File: src/rtl/dispatch_pkg.sv
// ---------------------------------------------------------------------------
// dispatch_pkg
//   Shared types and constants for the dispatch stage: the 65-bit decoded
//   micro-op layout, functional-unit selector codes, ALUOp encodings, and
//   queue geometry.
// ---------------------------------------------------------------------------
package dispatch_pkg;

    localparam int UOP_W = 65;
    localparam int DEPTH = 2;

    // Functional-unit selector carried in the micro-op.
    localparam logic [1:0] FU_ALU = 2'b00;
    localparam logic [1:0] FU_BR  = 2'b01;
    localparam logic [1:0] FU_LSU = 2'b10;
    localparam logic [1:0] FU_ILL = 2'b11;

    // ALUOp encodings produced by the decoder.
    localparam logic [1:0] ALUOP_ADD   = 2'b00;  // address calc / plain add
    localparam logic [1:0] ALUOP_SUB   = 2'b01;  // branch compare
    localparam logic [1:0] ALUOP_FUNCT = 2'b10;  // R-type, use funct fields
    localparam logic [1:0] ALUOP_IMM   = 2'b11;  // I-type arithmetic

    // MSB first: pc occupies bits [64:56], regwrite is bit 0.
    typedef struct packed {
        logic [8:0]  pc;
        logic [4:0]  rs1;
        logic [4:0]  rs2;
        logic [4:0]  rd;
        logic [31:0] imm;
        logic        alusrc;
        logic        branch;
        logic [1:0]  aluop;
        logic [1:0]  futype;
        logic        memread;
        logic        memwrite;
        logic        regwrite;
    } uop_t;

    function automatic logic [1:0] uop_fu(input uop_t u);
        return u.futype;
    endfunction

endpackage

File: src/rtl/uop_fifo2.sv
// ---------------------------------------------------------------------------
// uop_fifo2
//   Two-entry register FIFO for decoded micro-ops. Head is read straight from
//   the storage registers, so an entry pushed in cycle N is visible on head_o
//   in cycle N+1.
// Ports
//   clk, reset  clock, synchronous active-high reset
//   clear_i     drop all entries (takes priority over push/pop)
//   push_i      write din_i (ignored when full)
//   pop_i       retire head (ignored when empty)
//   din_i       micro-op to enqueue
//   full_o      both entries occupied
//   empty_o     no entries occupied
//   head_o      oldest entry
// ---------------------------------------------------------------------------
module uop_fifo2
    import dispatch_pkg::*;
(
    input  logic clk,
    input  logic reset,
    input  logic clear_i,
    input  logic push_i,
    input  logic pop_i,
    input  uop_t din_i,
    output logic full_o,
    output logic empty_o,
    output uop_t head_o
);

    uop_t       mem_q [DEPTH];
    logic       wr_ptr_q, wr_ptr_d;
    logic       rd_ptr_q, rd_ptr_d;
    logic [1:0] cnt_q, cnt_d;
    logic       push_en, pop_en;

    assign full_o  = (cnt_q == 2'd2);
    assign empty_o = (cnt_q == 2'd0);
    assign head_o  = mem_q[rd_ptr_q];

    assign push_en = push_i && !full_o && !clear_i;
    assign pop_en  = pop_i && !empty_o && !clear_i;

    // Payload registers carry no reset; occupancy is tracked by cnt_q.
    for (genvar gi = 0; gi < DEPTH; gi++) begin : g_entry
        always_ff @(posedge clk) begin
            if (push_en && (wr_ptr_q == 1'(gi))) begin
                mem_q[gi] <= din_i;
            end
        end
    end

    always_comb begin
        wr_ptr_d = wr_ptr_q;
        rd_ptr_d = rd_ptr_q;
        cnt_d    = cnt_q;
        if (push_en) wr_ptr_d = ~wr_ptr_q;
        if (pop_en)  rd_ptr_d = ~rd_ptr_q;
        case ({push_en, pop_en})
            2'b10:   cnt_d = cnt_q + 2'd1;
            2'b01:   cnt_d = cnt_q - 2'd1;
            default: cnt_d = cnt_q;
        endcase
    end

    always_ff @(posedge clk) begin
        if (reset || clear_i) begin
            wr_ptr_q <= 1'b0;
            rd_ptr_q <= 1'b0;
            cnt_q    <= 2'd0;
        end else begin
            wr_ptr_q <= wr_ptr_d;
            rd_ptr_q <= rd_ptr_d;
            cnt_q    <= cnt_d;
        end
    end

endmodule

File: src/rtl/dispatch_ctrl.sv
// ---------------------------------------------------------------------------
// dispatch_ctrl
//   Buffers decoded micro-ops in a 2-entry in-order queue and steers the head
//   to the ALU, BRANCH or LSU reservation station by its FUtype. Branch
//   dispatch is throttled by an outstanding-branch count and each dispatched
//   branch gets a rolling tag. FUtype 11 heads are dropped with an illegal
//   pulse. Flush (and reset) empties everything.
// Ports
//   clk, reset              clock, synchronous active-high reset
//   flush                   squash queue, zero branch count and tag
//   dec_valid/dec_ready     decoder handshake (ready = queue not full)
//   dec_uop                 decoded micro-op in
//   disp_uop                head payload shared by all stations
//   alu_valid/alu_ready     ALU station handshake
//   br_valid/br_ready       BRANCH station handshake
//   br_tag                  tag of the branch currently offered
//   lsu_valid/lsu_ready     LSU station handshake
//   br_resolve              one branch resolved this cycle
//   illegal                 FUtype 11 head dropped this cycle
//   br_cnt                  outstanding branch count
// ---------------------------------------------------------------------------
module dispatch_ctrl
    import dispatch_pkg::*;
#(
    parameter int MAX_BR = 4,
    localparam int TW    = (MAX_BR > 1) ? $clog2(MAX_BR) : 1,
    localparam int CW    = $clog2(MAX_BR + 1)
) (
    input  logic          clk,
    input  logic          reset,
    input  logic          flush,
    input  logic          dec_valid,
    output logic          dec_ready,
    input  uop_t          dec_uop,
    output uop_t          disp_uop,
    output logic          alu_valid,
    input  logic          alu_ready,
    output logic          br_valid,
    input  logic          br_ready,
    output logic [TW-1:0] br_tag,
    output logic          lsu_valid,
    input  logic          lsu_ready,
    input  logic          br_resolve,
    output logic          illegal,
    output logic [CW-1:0] br_cnt
);

    logic          q_full, q_empty;
    uop_t          q_head;
    logic          kill;
    logic          push, pop;
    logic          is_alu, is_br, is_lsu, is_ill;
    logic          br_credit, br_fire, br_dec;
    logic [CW-1:0] br_cnt_q, br_cnt_d;
    logic [TW-1:0] br_tag_q, br_tag_d;

    // Reset and flush both squash: outputs are masked in that cycle so no
    // station can see a handshake that is about to be discarded.
    assign kill = reset || flush;

    // Ready depends on registered occupancy only; a pop in the same cycle does
    // not reopen a full queue.
    assign dec_ready = !q_full;
    assign push      = dec_valid && dec_ready;

    uop_fifo2 u_fifo (
        .clk     (clk),
        .reset   (reset),
        .clear_i (flush),
        .push_i  (push),
        .pop_i   (pop),
        .din_i   (dec_uop),
        .full_o  (q_full),
        .empty_o (q_empty),
        .head_o  (q_head)
    );

    assign disp_uop = q_head;

    assign is_alu = !q_empty && (uop_fu(q_head) == FU_ALU);
    assign is_br  = !q_empty && (uop_fu(q_head) == FU_BR);
    assign is_lsu = !q_empty && (uop_fu(q_head) == FU_LSU);
    assign is_ill = !q_empty && (uop_fu(q_head) == FU_ILL);

    // Credit check uses the registered count, so a resolve arriving this cycle
    // only frees a slot for the next cycle.
    assign br_credit = (br_cnt_q < CW'(MAX_BR));

    assign alu_valid = !kill && is_alu;
    assign br_valid  = !kill && is_br && br_credit;
    assign lsu_valid = !kill && is_lsu;
    assign illegal   = !kill && is_ill;

    assign br_fire = br_valid && br_ready;
    assign pop     = (alu_valid && alu_ready) || br_fire ||
                     (lsu_valid && lsu_ready) || illegal;

    // A resolve with nothing outstanding is dropped rather than underflowing.
    assign br_dec = br_resolve && (br_cnt_q != '0);

    always_comb begin
        br_cnt_d = br_cnt_q;
        if (br_fire && !br_dec) begin
            br_cnt_d = br_cnt_q + CW'(1);
        end else if (!br_fire && br_dec) begin
            br_cnt_d = br_cnt_q - CW'(1);
        end
    end

    always_comb begin
        br_tag_d = br_tag_q;
        if (br_fire) begin
            br_tag_d = (br_tag_q == TW'(MAX_BR - 1)) ? '0 : br_tag_q + TW'(1);
        end
    end

    always_ff @(posedge clk) begin
        if (kill) begin
            br_cnt_q <= '0;
            br_tag_q <= '0;
        end else begin
            br_cnt_q <= br_cnt_d;
            br_tag_q <= br_tag_d;
        end
    end

    assign br_cnt = br_cnt_q;
    assign br_tag = br_tag_q;

endmodule

File: config.mk
export PLATFORM = ihp-sg13g2
export DESIGN_NAME = dispatch_ctrl
export DESIGN_NICKNAME = d
export VERILOG_FILES = /design/src/rtl/dispatch_pkg.sv /design/src/rtl/uop_fifo2.sv /design/src/rtl/dispatch_ctrl.sv
export SDC_FILE = /design/constraint.sdc
export NUM_CORES = 1
export LEC_CHECK = 0
export ABC_AREA = 1
export BUFFER_PORTS_ARGS = -buffer_cell sg13g2_buf_2
export CORE_MARGIN = 24
export CORE_UTILIZATION = 35
export CTS_CLUSTER_SIZE = 6
export DETAILED_ROUTE_END_ITERATION = 12
export PLACE_DENSITY_LB_ADDON = 0.25
export SLEW_MARGIN = 0
export SYNTH_ARGS = -nofsm -noshare
export SYNTH_HDL_FRONTEND = slang
export SYNTH_HIERARCHICAL = 1
export SYNTH_SLANG_ARGS = --single-unit
export TNS_END_PERCENT = 30
File: constraint.sdc
create_clock -name clk -period 3 [get_ports clk]
set_input_delay 0.6 -clock clk [delete_from_list [all_inputs] [get_ports clk]]
set_output_delay 0.6 -clock clk [all_outputs]
set_load 0.01 [all_outputs]
==> results of run 1 <==
[kinds of logic (layout without fill, tap and decap cells)]
kind of cell | after synthesis | in the layout | share of synthesized area [%]
xor+xnor | 1 | 1 | 0.120
buf+inv | 117 | 343 | 10.6
flops | 140 | 140 | 56.9
compound gates | 141 | 141 | 10.7
simple gates | 185 | 185 | 11.9
other cells | 2 | 140 | 0.120
mux | 65 | 65 | 9.78
[worst reg2reg max path, stage by stage (launching register included)]
cell and delay (ns):
sg13g2_dfrbpq_1 0.27, sg13g2_buf_1 0.25, sg13g2_mux2_1 0.26, sg13g2_nor4_1 0.23, sg13g2_a22oi_1 0.13, sg13g2_nand3b_1 0.08, sg13g2_inv_1 0.04, sg13g2_nor3_1 0.14
sg13g2_nand2_1 0.15, sg13g2_nand2_1 0.08, sg13g2_nor2b_1 0.10, sg13g2_nor2_1 0.03
[synthesized netlist by cell type]
cell type,instances
sg13g2_nor3_2,1
sg13g2_nand3_1,6
sg13g2_nand2_1,148
sg13g2_buf_2,7
sg13g2_nor4_1,2
sg13g2_buf_16,8
sg13g2_nand2_2,3
sg13g2_nand2b_2,1
sg13g2_a21oi_2,1
sg13g2_inv_2,1
sg13g2_mux2_1,65
sg13g2_nand2b_1,2
sg13g2_dfrbpq_1,140
sg13g2_nand3b_1,1
sg13g2_tiehi,2
sg13g2_nor2_1,7
sg13g2_nor2_2,3
sg13g2_buf_1,6
sg13g2_buf_4,3
sg13g2_nor3_1,4
sg13g2_xnor2_1,1
sg13g2_o21ai_1,134
sg13g2_inv_1,78
sg13g2_a22oi_1,2
sg13g2_a21oi_1,4
sg13g2_buf_8,14
sg13g2_nand4_1,1
sg13g2_nor2b_1,6
[metal layers]
layer	vias up	global-route usage (%)	routed length (um)
Metal5	-	0	0
Metal4	0	0	69
Metal3	12	9.86	10800
Metal2	2143	12.3	11500
Metal1	2803	-	-
[cell type report]
| class | count | share of cell area [%] |
|---|---|---|
| clock inverters | 12 | 0.421 |
| repair buffers | 203 | 11.2 |
| inverters | 79 | 2.78 |
| tie cells | 140 | 6.54 |
| clock buffers | 49 | 9.69 |
| multi-input cells | 392 | 25.2 |
| flip-flops and latches | 140 | 44.2 |
[registers in the layout, summed over array words and instances (netlist names), named ones only]
| signal | cells |
|---|---|
| u_fifo/rd_ptr_q | 1 |
| br_tag | 2 |
| br_cnt | 3 |
| u_fifo/mem_q | 130 |
| u_fifo/cnt_q | 2 |
| u_fifo/wr_ptr_q | 1 |
[through the flow]
step                      instance area, sq um  hold slack, ns
final                                    15500           0.285
after floorplan                          13100           0.266
after global routing                     15500           0.298
after CTS                                15500           0.290
after detailed placement                 14000           0.281
after global placement                   14000           0.277
[power groups by stage]
| stage | sequential [mW] | combinational, mW | clock (mW) |
|---|---|---|---|
| after floorplan | 3.08 | 0.360 | 0 |
| after global placement | 3.11 | 0.547 | 0 |
| after detailed placement | 3.12 | 0.553 | 0 |
| after CTS | 3.10 | 0.558 | 2.30 |
| after global routing | 3.13 | 0.619 | 2.39 |
| final | 3.10 | 0.545 | 2.26 |
[how the worst min path moves through the flow]
stage | to | slack (ns) | cells after the start
final | u_fifo/mem_q[1][0] | 0.28 | 2
after global routing | u_fifo/mem_q[1][7] | 0.30 | 2
after CTS | u_fifo/mem_q[0][63] | 0.29 | 2
after detailed placement | u_fifo/mem_q[1][3] | 0.28 | 2
after global placement | u_fifo/mem_q[1][14] | 0.28 | 2
after floorplan | u_fifo/mem_q[0][0] | 0.27 | 2
==> summary.log, run 1 <==
qor: power_and_ir_drop.power_frac_seq 52.5%
qor: clock_network.clkTransAtPathRegs 0.03 ns
qor: cells_and_area.fin_util 46.2%
qor: clock_network.worstSkewPairLatency 0.36 ns
qor: timing.report.final.hold_viol_count 0
qor: worst_setup_path.worst_ep_arrival_time 1.64 ns
qor: worst_setup_path.ff2ff_setup_slack 1.13 ns
qor: timing.slew_viol_final 0
qor: yosys.synth.top_cell.area_share 56.9%
qor: cells_and_area.layout_cell_share_with_drive_strength_beyond_1 20.4%
qor: placed_design.dpl.hpwl 17700 um
qor: timing.setup_total_negative_slack 0 ns
qor: yosys.post_synth_instance_area 0.0121 sq mm
qor: cells_and_area.fillerInstances 2052
qor: timing.drv_fanout 1
qor: grt.grt_overflow 0
qor: detailed_routing.drt-initial-drc-count 130
qor: min_path.hold_path.class reg -> reg
qor: placed_design.placedCellCount 954
qor: clock_network.cts_tree done
qor: grt.grt_pass1_vias 5435
qor: clock_network.cts_made_buffers 49
qor: grt.global_route.usage.total 5.48%
qor: power_and_ir_drop.p_leak 1220 nW
qor: power_and_ir_drop.switching_share 17.9%
qor: worst_setup_path.crit_required 2.40 ns
qor: yosys.synth_area_per_cell 18.5 sq um
qor: grt.antenna_found_initial 0
qor: power_and_ir_drop.total_power 5.90 mW
qor: clock_network.cts_sinks 140
qor: detailed_routing.detail_route.wirelength 22400 um
qor: outcome.run_status finished, violations left
qor: placed_design.io_buffer_count 147
qor: timing.rsz0062_at_grt no
qor: cells_and_area.fin_cells 1015
qor: worst_setup_path.crit_path_max_delay_cell_type sg13g2_dfrbpq_1
qor: worst_setup_path.critical-path-max-stage-delay 0.27 ns
qor: detailed_routing.detail-route-antenna-nets 0
qor: floorplanning.die-area 0.0546 sq mm
qor: clock_network.cts_hold_repair.buffers 0
qor: power_and_ir_drop.internal_power 4.84 mW
qor: worst_setup_path.timing.critical_path.to_type primary output
qor: timing.max_freq 0.447 GHz
qor: cells_and_area.final_nets 1078
qor: worst_setup_path.timing.reg2reg.worst_path_depth 11
qor: floorplanning.chipWidth 234 um
qor: yosys.netlist_top_cells_area sg13g2_dfrbpq_1 (57%), sg13g2_o21ai_1 (10%), sg13g2_mux2_1 (9.8%)
qor: cells_and_area.multi_input_combinational_cell_area 0.00391 sq mm
qor: power_and_ir_drop.clockPowerShare 38.3%
qor: grt.global_route_wire_length_before_repair 34500 um
qor: worst_setup_path.cp_cell_sequence buf_1 -> buf_1 -> buf_1 -> mux2_1 -> buf_2
qor: yosys.synth_seq_area_share 56.9%
qor: detailed_routing.first_pass_iteration_count_of_the_detailed_router 4
qor: run.maxCapViolations 0
qor: worst_setup_path.worst_setup_path_start_kind register
qor: clock_network.h-tree-depth 5
qor: detailed_routing.post_drt_via_cell_ratio 4.88
qor: floorplanning.coreArea 0.0336 sq mm
qor: power_and_ir_drop.combinationalPowerShare 9.2%
qor: yosys.syn_inst 651
qor: floorplanning.inserted_tap_cell_count 0
qor: yosys.yosys_warnings 4
qor: worst_setup_path.depth_of_the_critical_timing_path_with_buffers_and_inverters_included 5
qor: timing.finClkSkew 0.00402 ns
qor: timing.setup_viol 0
qor: outcome.violations fanout limit
qor: floorplanning.dieHeight 234 um
qor: worst_setup_path.crit_path_max_fanout 8
qor: worst_setup_path.crit_type reg -> out
qor: detailed_routing.routed_wire_length_per_instance 22.0 um
qor: timing.final_worst_setup_slack 0.763 ns
qor: grt.grt_max_degree 17
qor: cells_and_area.area_delta_synth_final 28.8%
qor: yosys.synth.distinct_cells 28
qor: clock_network.post-cts-setup-buffer-count 0
qor: placed_design.gp_congestion 0.542
qor: cells_and_area.final_cell_mix sg13g2_nand2_1 (148), sg13g2_buf_2 (148), sg13g2_dfrbpq_1 (140), sg13g2_tiehi (140), sg13g2_o21ai_1 (134)
qor: floorplanning.rows 48
qor: timing.worst_slew_pin_slew 0.247 ns
qor: clock_network.clk_root_buffer_cell sg13g2_buf_8
qor: worst_setup_path.r2r_end u_fifo/cnt_q[1]
qor: floorplanning.start_util 35.9%
qor: power_and_ir_drop.p_sw 1.05 mW
qor: worst_setup_path.critical-path-top-delay-family buffers and inverters
qor: yosys.synth_largest_area_cell sg13g2_dfrbpq_1
qor: detailed_routing.drc 0
qor: power_and_ir_drop.power.density_cell_area 380 mW/mm^2
qor: floorplanning.top_level_ports 148
qor: power_and_ir_drop.vdd_ir_drop_max 4.94 mV
qor: clock_network.ctsResizeCount 0
qor: cells_and_area.insertedDiodeCount 0
qor: clock_network.clock_path_buffers 3
qor: timing.tcrit_tclk_final 74.6%
qor: min_path.hold_path.startpoint u_fifo/mem_q[1][0]
qor: yosys.post_synthesis_register_bit_count 140
qor: placed_design.pre_cts_slack 1.06 ns
qor: worst_setup_path.buf_inv_on_cp 4
qor: worst_setup_path.setup.worst_path.end disp_uop[24]
qor: detailed_routing.route.vias.total 4958
qor: timing.finalWorstPathRequiredPeriod 2.24 ns
qor: worst_setup_path.crit_top_cell sg13g2_buf_1
qor: timing.maxSlewHeadroom 90.1%
qor: cells_and_area.register_area 0.00686 sq mm
(Power assumes the default switching activity.)
==> inputs of run 2 (changes only) <==
Clock period 3 ns to 2.3 ns, I/O delays scaled along.
==> run 2 against run 1 <==
Compared with the run above:
- the run still ends with fanout limit unresolved
- first-iteration DRC count is the same
- worst setup slack worse by 0.56 ns
- non-clock buffer count is 1 higher
- final cell count is essentially flat
- power rose by 31%
- sequential power increased by 31%
- design area increased by 0.27%
- clock-buffer cell count stayed put
- via count barely moved
- critical path depth did not move
- worst hold slack about the same
- largest cell class unchanged
- largest power group unchanged
- highest routed layer unchanged
==> summary.log, run 2 (synthesis results as in run 1) <==
qor: power_and_ir_drop.power.density_cell_area 495 mW/mm^2 [+30%]
qor: grt.grt_max_degree 17 [unchanged]
qor: timing.drv_fanout 1 [unchanged]
qor: outcome.run_status finished, violations left
qor: run.maxCapViolations 0 [unchanged]
qor: detailed_routing.routed-wl-metal4 56 um [-19%]
qor: worst_setup_path.crit_path_max_fanout 8 [unchanged]
qor: clock_network.clk_root_buffer_cell sg13g2_buf_8
qor: floorplanning.coreArea 0.0336 sq mm [unchanged]
qor: clock_network.clkTransAtPathRegs 0.03 ns [about the same]
qor: timing.report.final.hold_viol_count 0 [unchanged]
qor: grt.grt_pass1_vias 5304 [-2.4%]
qor: worst_setup_path.timing.critical_path.to_type primary output
qor: detailed_routing.drc 0 [unchanged]
qor: worst_setup_path.critical-path-top-delay-family buffers and inverters
qor: worst_setup_path.critical-path-max-stage-delay 0.31 ns [+0.04 ns]
qor: grt.global_route.usage.metal3 9.53% [-0.33 points]
qor: clock_network.cts_sinks 140 [unchanged]
qor: worst_setup_path.crit_type reg -> out
qor: power_and_ir_drop.clockPowerShare 38.4% [about the same]
qor: placed_design.dpl.hpwl 17900 um [+0.87%]
qor: timing.max_freq 0.478 GHz
qor: grt.globalRoutemetal4Util 0% [unchanged]
qor: detailed_routing.route.layer.metal2.wl 12000 um [+4.8%]
qor: worst_setup_path.crit_required 1.84 ns [-0.56 ns]
qor: cells_and_area.largest_register_ffs 130 [unchanged]
qor: grt.antenna_found_initial 0 [unchanged]
qor: worst_setup_path.timing.reg2reg.worst_path_depth 10 [-1]
qor: worst_setup_path.depth_of_the_critical_timing_path_with_buffers_and_inverters_included 5 [unchanged]
qor: clock_network.cts_made_buffers 49 [unchanged]
qor: worst_setup_path.crit_path_max_delay_cell_type sg13g2_dfrbpq_1
qor: timing.setup_total_negative_slack 0 ns [unchanged]
qor: detailed_routing.detail_route.wirelength 22700 um [+1.4%]
qor: cells_and_area.max_flop_register u_fifo/mem_q
qor: min_path.hold_path.class reg -> reg
qor: worst_setup_path.worst_ep_arrival_time 1.63 ns [about the same]
qor: clock_network.cts_tree done
qor: worst_setup_path.r2r_end u_fifo/cnt_q[1]
qor: grt.top_usage_layer Metal2
qor: outcome.violations fanout limit
qor: grt.groute.layer.metal2.usage 13.0% [+0.78 points]
qor: cells_and_area.mostFrequentLayoutCell sg13g2_buf_2
qor: floorplanning.inserted_tap_cell_count 0 [unchanged]
qor: detailed_routing.route.vias.total 4959 [+0.020%]
qor: min_path.hold_depth 2 [unchanged]
qor: clock_network.h-tree-depth 5 [unchanged]
qor: min_path.hold_path.startpoint u_fifo/mem_q[1][0]
qor: power_and_ir_drop.vdd_ir_drop_max 10.4 mV [+110%]
qor: placed_design.gp_congestion 0.544 [+0.41%]
qor: floorplanning.dieHeight 234 um [unchanged]
qor: worst_setup_path.ff2ff_setup_slack 0.65 ns [-0.48 ns]
qor: cells_and_area.area_delta_synth_final 29.1%
qor: clock_network.worstSkewPairLatency 0.36 ns [about the same]
qor: timing.worst_slew_pin_slew 0.242 ns [-0.00551 ns]
qor: timing.slew_viol_final 0 [unchanged]
qor: power_and_ir_drop.combinationalPowerShare 9.2% [about the same]
qor: grt.global_route_wire_length_before_repair 34800 um [+1.0%]
qor: cells_and_area.insertedDiodeCount 0 [unchanged]
qor: clock_network.ctsResizeCount 0 [unchanged]
qor: timing.setup_viol 0 [unchanged]
qor: detailed_routing.post_drt_via_cell_ratio 4.88 [about the same]
qor: grt.global_route.usage.total 5.56% [+0.079 points]
qor: detailed_routing.first_pass_iteration_count_of_the_detailed_router 4 [unchanged]
qor: power_and_ir_drop.power_frac_seq 52.5% [about the same]
qor: worst_setup_path.buf_inv_on_cp 4 [unchanged]
qor: detailed_routing.drt-initial-drc-count 130 [unchanged]
qor: worst_setup_path.worst_setup_path_start_kind register
qor: timing.finClkSkew 0.00421 ns [+0.000198 ns]
qor: clock_network.post-cts-setup-buffer-count 0 [unchanged]
qor: worst_setup_path.crit_top_cell sg13g2_buf_1
qor: clock_network.clock_path_buffers 3 [unchanged]
qor: power_and_ir_drop.internal_power 6.32 mW [+31%]
qor: power_and_ir_drop.p_leak 1210 nW [-0.10%]
qor: cells_and_area.fin_util 46.3% [+0.12 points]
qor: floorplanning.top_level_ports 148 [unchanged]
qor: timing.finalWorstPathRequiredPeriod 2.09 ns
qor: power_and_ir_drop.switching_share 18.0% [+0.14 points]
qor: power_and_ir_drop.p_sw 1.39 mW [+32%]
qor: floorplanning.start_util 35.9% [unchanged]
qor: cells_and_area.final_cell_mix sg13g2_buf_2 (155), sg13g2_nand2_1 (148), sg13g2_dfrbpq_1 (140), sg13g2_tiehi (140), sg13g2_o21ai_1 (134)
qor: clock_network.cts_hold_repair.buffers 0 [unchanged]
qor: grt.grt_overflow 0 [unchanged]
qor: floorplanning.chipWidth 234 um [unchanged]
qor: floorplanning.rows 48 [unchanged]
qor: cells_and_area.final_nets 1079 [+0.093%]
qor: cells_and_area.layout_cell_share_with_drive_strength_beyond_1 21.4% [+0.96 points]
qor: placed_design.io_buffer_count 147 [unchanged]
qor: timing.tcrit_tclk_final 91.0%
qor: worst_setup_path.cp_cell_sequence buf_1 -> buf_1 -> buf_1 -> mux2_1 -> buf_2
qor: timing.rsz0062_at_grt no
qor: min_path.hold_ep u_fifo/mem_q[1][0]
qor: floorplanning.die-area 0.0546 sq mm [unchanged]
qor: detailed_routing.detail-route-antenna-nets 0 [unchanged]
qor: detailed_routing.routed_wire_length_per_instance 22.3 um [+1.3%]
qor: timing.maxSlewHeadroom 90.4% [+0.22 points]
qor: cells_and_area.fillerInstances 2052 [unchanged]
qor: detailed_routing.metal3_routed_length 10600 um [-2.0%]
run 2: final cells by class:
class | instances | area [sq um] | area share [%]
Clock buffer | 49 | 1500 | 9.66
Tie cell | 140 | 1020 | 6.53
Timing Repair Buffer | 204 | 1780 | 11.5
Clock inverter | 12 | 65.3 | 0.419
Sequential cell | 140 | 6860 | 44.0
Multi-Input combinational cell | 392 | 3910 | 25.1
Inverter | 79 | 432 | 2.77
run 2: worst max path at each step:
stage / start / to / slack (ns)
after CTS: register / disp_uop[37] / 0.13
after global placement: register / disp_uop[36] / 0.56
final: register / disp_uop[37] / 0.21
after global routing: register / disp_uop[37] / 0.02
after floorplan: register / u_fifo/cnt_q[1] / 0.63
after detailed placement: flush / u_fifo/cnt_q[1] / 0.53
run 2: power by group through the flow:
stage / Sequential [mW] / Combinational [mW] / Clock [mW]
floorplan: 4.02 / 0.470 / 0
global placement: 4.08 / 0.707 / 0
detailed placement: 4.07 / 0.720 / 0
CTS: 4.05 / 0.724 / 3.00
global route: 4.08 / 0.807 / 3.13
finish: 4.05 / 0.706 / 2.96
run 2: per-stage QoR:
stage | hold slack [ns] | worst slack (ns) | cells | total power [mW] | instance area, sq um
final | 0.285 | 0.207 | 1016 | 7.71 | 15600
after global placement | 0.277 | 0.558 | 955 | 4.78 | 14000
after floorplan | 0.266 | 0.630 | 789 | 4.49 | 13100
after global routing | 0.263 | 0.0234 | 1016 | 8.02 | 15600
after detailed placement | 0.281 | 0.528 | 955 | 4.79 | 14000
after CTS | 0.261 | 0.127 | 1016 | 7.78 | 15600
run 2: worst register-to-register path: cells and delay by family (launching register included):
family | cells | stage delay (ns)
mux | 1 | 0.26
flops | 1 | 0.31
compound gates | 1 | 0.13
simple gates | 7 | 0.83
buf+inv | 1 | 0.04
run 2: metal layers:
| metal | part of all wire, % | vias to the layer above |
|---|---|---|
| Metal2 | 53 | 2142 |
| Metal3 | 47 | 16 |
| Metal5 | 0 | - |
| Metal4 | 0.25 | 0 |
| Metal1 | - | 2801 |
==> inputs of run 3 (changes only) <==
Settings changed: CORE_UTILIZATION 35 to 40.
==> run 3 against run 2 <==
Compared with the run above:
- the flow still finishes with violations (fanout limit)
- maximum frequency fell by 1.6%
- die area down 10%
- largest power group unchanged
- sequential cell count is the same
==> summary.log, run 3 (synthesis results as in run 1) <==
qor: outcome.run_status finished, violations left
qor: outcome.violations fanout limit
qor: power_and_ir_drop.p_leak 962 nW [-21%]
qor: clock_network.cts_hold_repair.buffers 0 [unchanged]
qor: cells_and_area.mostFrequentLayoutCell sg13g2_buf_2
qor: placed_design.gp_congestion 0.515 [-5.4%]
qor: timing.worst_slew_pin_slew 0.265 ns [+0.0230 ns]
qor: timing.finClkSkew 0.00421 ns [-0.00000991 ns]
qor: cells_and_area.insertedDiodeCount 0 [unchanged]
qor: cells_and_area.area_delta_synth_final 28.8%
qor: run.maxCapViolations 0 [unchanged]
qor: power_and_ir_drop.power.density_cell_area 495 mW/mm^2 [about the same]
qor: cells_and_area.postLayoutCellArea 0.0155 sq mm [-0.22%]
qor: timing.report.final.hold_viol_count 0 [unchanged]
qor: timing.setup_total_negative_slack 0 ns [unchanged]
qor: detailed_routing.detail_route.wirelength 22300 um [-1.5%]
qor: timing.maxSlewHeadroom 89.4% [-0.92 points]
qor: clock_network.ctsResizeCount 0 [unchanged]
qor: detailed_routing.drc 0 [unchanged]
qor: clock_network.clk_root_buffer_cell sg13g2_buf_8
qor: cells_and_area.final_nets 1076 [-0.28%]
qor: floorplanning.top_level_ports 148 [unchanged]
qor: worst_setup_path.crit_required 1.84 ns [about the same]
qor: detailed_routing.highest-signal-layer Metal4
qor: power_and_ir_drop.p_sw 1.37 mW [-1.1%]
qor: detailed_routing.route.layer.metal2.wl 12200 um [+1.3%]
qor: cells_and_area.max_flop_register u_fifo/mem_q
qor: floorplanning.rows 45 [-6.3%]
qor: detailed_routing.first_pass_iteration_count_of_the_detailed_router 4 [unchanged]
qor: detailed_routing.detail-route-antenna-nets 0 [unchanged]
qor: timing.setup_viol 0 [unchanged]
qor: timing.max_freq 0.470 GHz [-1.6%]
qor: grt.antenna_found_initial 0 [unchanged]
qor: floorplanning.inserted_tap_cell_count 0 [unchanged]
qor: clock_network.post-cts-setup-buffer-count 0 [unchanged]
qor: grt.global_route_wire_length_before_repair 34700 um [-0.41%]
qor: power_and_ir_drop.switching_share 17.9% [-0.16 points]
qor: cells_and_area.final_cell_mix sg13g2_buf_2 (152), sg13g2_nand2_1 (148), sg13g2_dfrbpq_1 (140), sg13g2_tiehi (140), sg13g2_o21ai_1 (134)
qor: power_and_ir_drop.power_frac_seq 52.7% [+0.2 points]
qor: min_path.hold_depth 2 [unchanged]
qor: clock_network.clkTransAtPathRegs 0.02 ns [about the same]
qor: worst_setup_path.worst_setup_path_start_kind register
qor: placed_design.io_buffer_count 147 [unchanged]
qor: cells_and_area.largest_register_ffs 130 [unchanged]
qor: clock_network.cts_sinks 140 [unchanged]
qor: detailed_routing.drt-initial-drc-count 166 [+28%]
qor: grt.grt_pass1_vias 5434 [+2.5%]
qor: worst_setup_path.crit_path_max_fanout 8 [unchanged]
qor: detailed_routing.routed_wire_length_per_instance 22.1 um [-1.2%]
qor: floorplanning.die-area 0.0491 sq mm [-10%]
qor: cells_and_area.fin_cells 1013 [-0.30%]
qor: detailed_routing.route.vias.total 5023 [+1.3%]
qor: worst_setup_path.crit_path_max_delay_cell_type sg13g2_dfrbpq_1
qor: min_path.hold_path.class reg -> reg
qor: floorplanning.dieHeight 222 um [-5.1%]
qor: grt.grt_overflow 0 [unchanged]
qor: detailed_routing.post_drt_via_cell_ratio 4.96 [+1.6%]
qor: power_and_ir_drop.clockPowerShare 38.1% [-0.3 points]
qor: worst_setup_path.cp_cell_sequence buf_2 -> buf_1 -> buf_1 -> mux2_1 -> buf_2
qor: clock_network.cts_made_buffers 49 [unchanged]
qor: worst_setup_path.worst_ep_arrival_time 1.67 ns [+0.04 ns]
qor: worst_setup_path.timing.critical_path.to_type primary output
qor: clock_network.cts_tree done
qor: cells_and_area.layout_cell_share_with_drive_strength_beyond_1 21.0% [-0.33 points]
qor: placed_design.placed_area 0.0140 sq mm [-0.25%]
qor: timing.tcrit_tclk_final 92.4% [+1.5 points]
qor: grt.global_route.usage.total 6.15% [+0.59 points]
qor: floorplanning.start_util 40.9% [+5.0 points]
qor: worst_setup_path.ff2ff_setup_slack 0.65 ns [about the same]
qor: detailed_routing.routed-wl-metal4 75 um [+34%]
qor: detailed_routing.metal3_routed_length 10100 um [-5.0%]
qor: grt.grt_max_degree 17 [unchanged]
qor: floorplanning.coreArea 0.0295 sq mm [-12%]
qor: power_and_ir_drop.internal_power 6.32 mW [about the same]
qor: floorplanning.chipWidth 222 um [-5.1%]
qor: power_and_ir_drop.combinationalPowerShare 9.2% [about the same]
qor: timing.finalWorstPathRequiredPeriod 2.13 ns [+0.0334 ns]
qor: clock_network.clock_path_buffers 3 [unchanged]
qor: worst_setup_path.timing.reg2reg.worst_path_depth 12 [+2]
qor: timing.drv_fanout 1 [unchanged]
qor: clock_network.worstSkewPairLatency 0.36 ns [about the same]
qor: placed_design.placedCellCount 952 [-0.31%]
qor: timing.slew_viol_final 0 [unchanged]
qor: timing.rsz0062_at_grt no
qor: power_and_ir_drop.vdd_ir_drop_max 6.58 mV [-37%]
qor: clock_network.h-tree-depth 5 [unchanged]
qor: placed_design.dpl.hpwl 17700 um [-0.87%]
qor: worst_setup_path.crit_type reg -> out
qor: worst_setup_path.critical-path-max-stage-delay 0.30 ns [about the same]
[run 3: worst max-delay path, delay by kind of cell (launching register included)]
kind                   cells  cell delay, ns
multiplexers               1            0.21
buffers and inverters      4            0.80
flip-flops                 1            0.30
[run 3: power groups by stage]
| stage | combinational [mW] | clock [mW] | sequential [mW] |
|---|---|---|---|
| 2_1_floorplan | 0.470 | 0 | 4.02 |
| 3_3_place_gp | 0.698 | 0 | 4.08 |
| 3_5_place_dp | 0.716 | 0 | 4.08 |
| 4_1_cts | 0.722 | 2.98 | 4.06 |
| 5_1_grt | 0.809 | 3.12 | 4.08 |
| 6_report | 0.706 | 2.93 | 4.05 |
[run 3: final timing paths]
path | startpoint | endpoint
setup / recovery | register | disp_uop[46]
setup reg to reg | register | u_fifo/cnt_q[1]
hold / removal | u_fifo/mem_q[0][38] | u_fifo/mem_q[0][38]
hold reg to reg | u_fifo/mem_q[0][38] | u_fifo/mem_q[0][38]
[run 3: per-layer routing]
metal   vias up  GRT usage (%)
Metal5        -              0
Metal4        0              0
Metal3       19           10.3
Metal2     2197           14.8
Metal1     2807              -
[run 3: layout make-up]
class / instances / area (sq um)
clock buffers: 49 / 1500
tie cells: 140 / 1020
inverters: 79 / 432
fillers: 1698 / 13900
multi-input cells: 392 / 3910
flip-flops and latches: 140 / 6860
clock inverters: 12 / 65.3
repair buffers: 201 / 1750
[run 3: through the flow]
step                util [%]  hold slack [ns]  worst slack, ns  power [mW]
floorplan                  -            0.266            0.630        4.49
global placement        47.4            0.278            0.541        4.78
detailed placement      47.4            0.281            0.508        4.79
CTS                     52.7            0.265            0.119        7.76
global route            52.7            0.261           0.0373        8.01
finish                  52.7            0.287            0.174        7.69
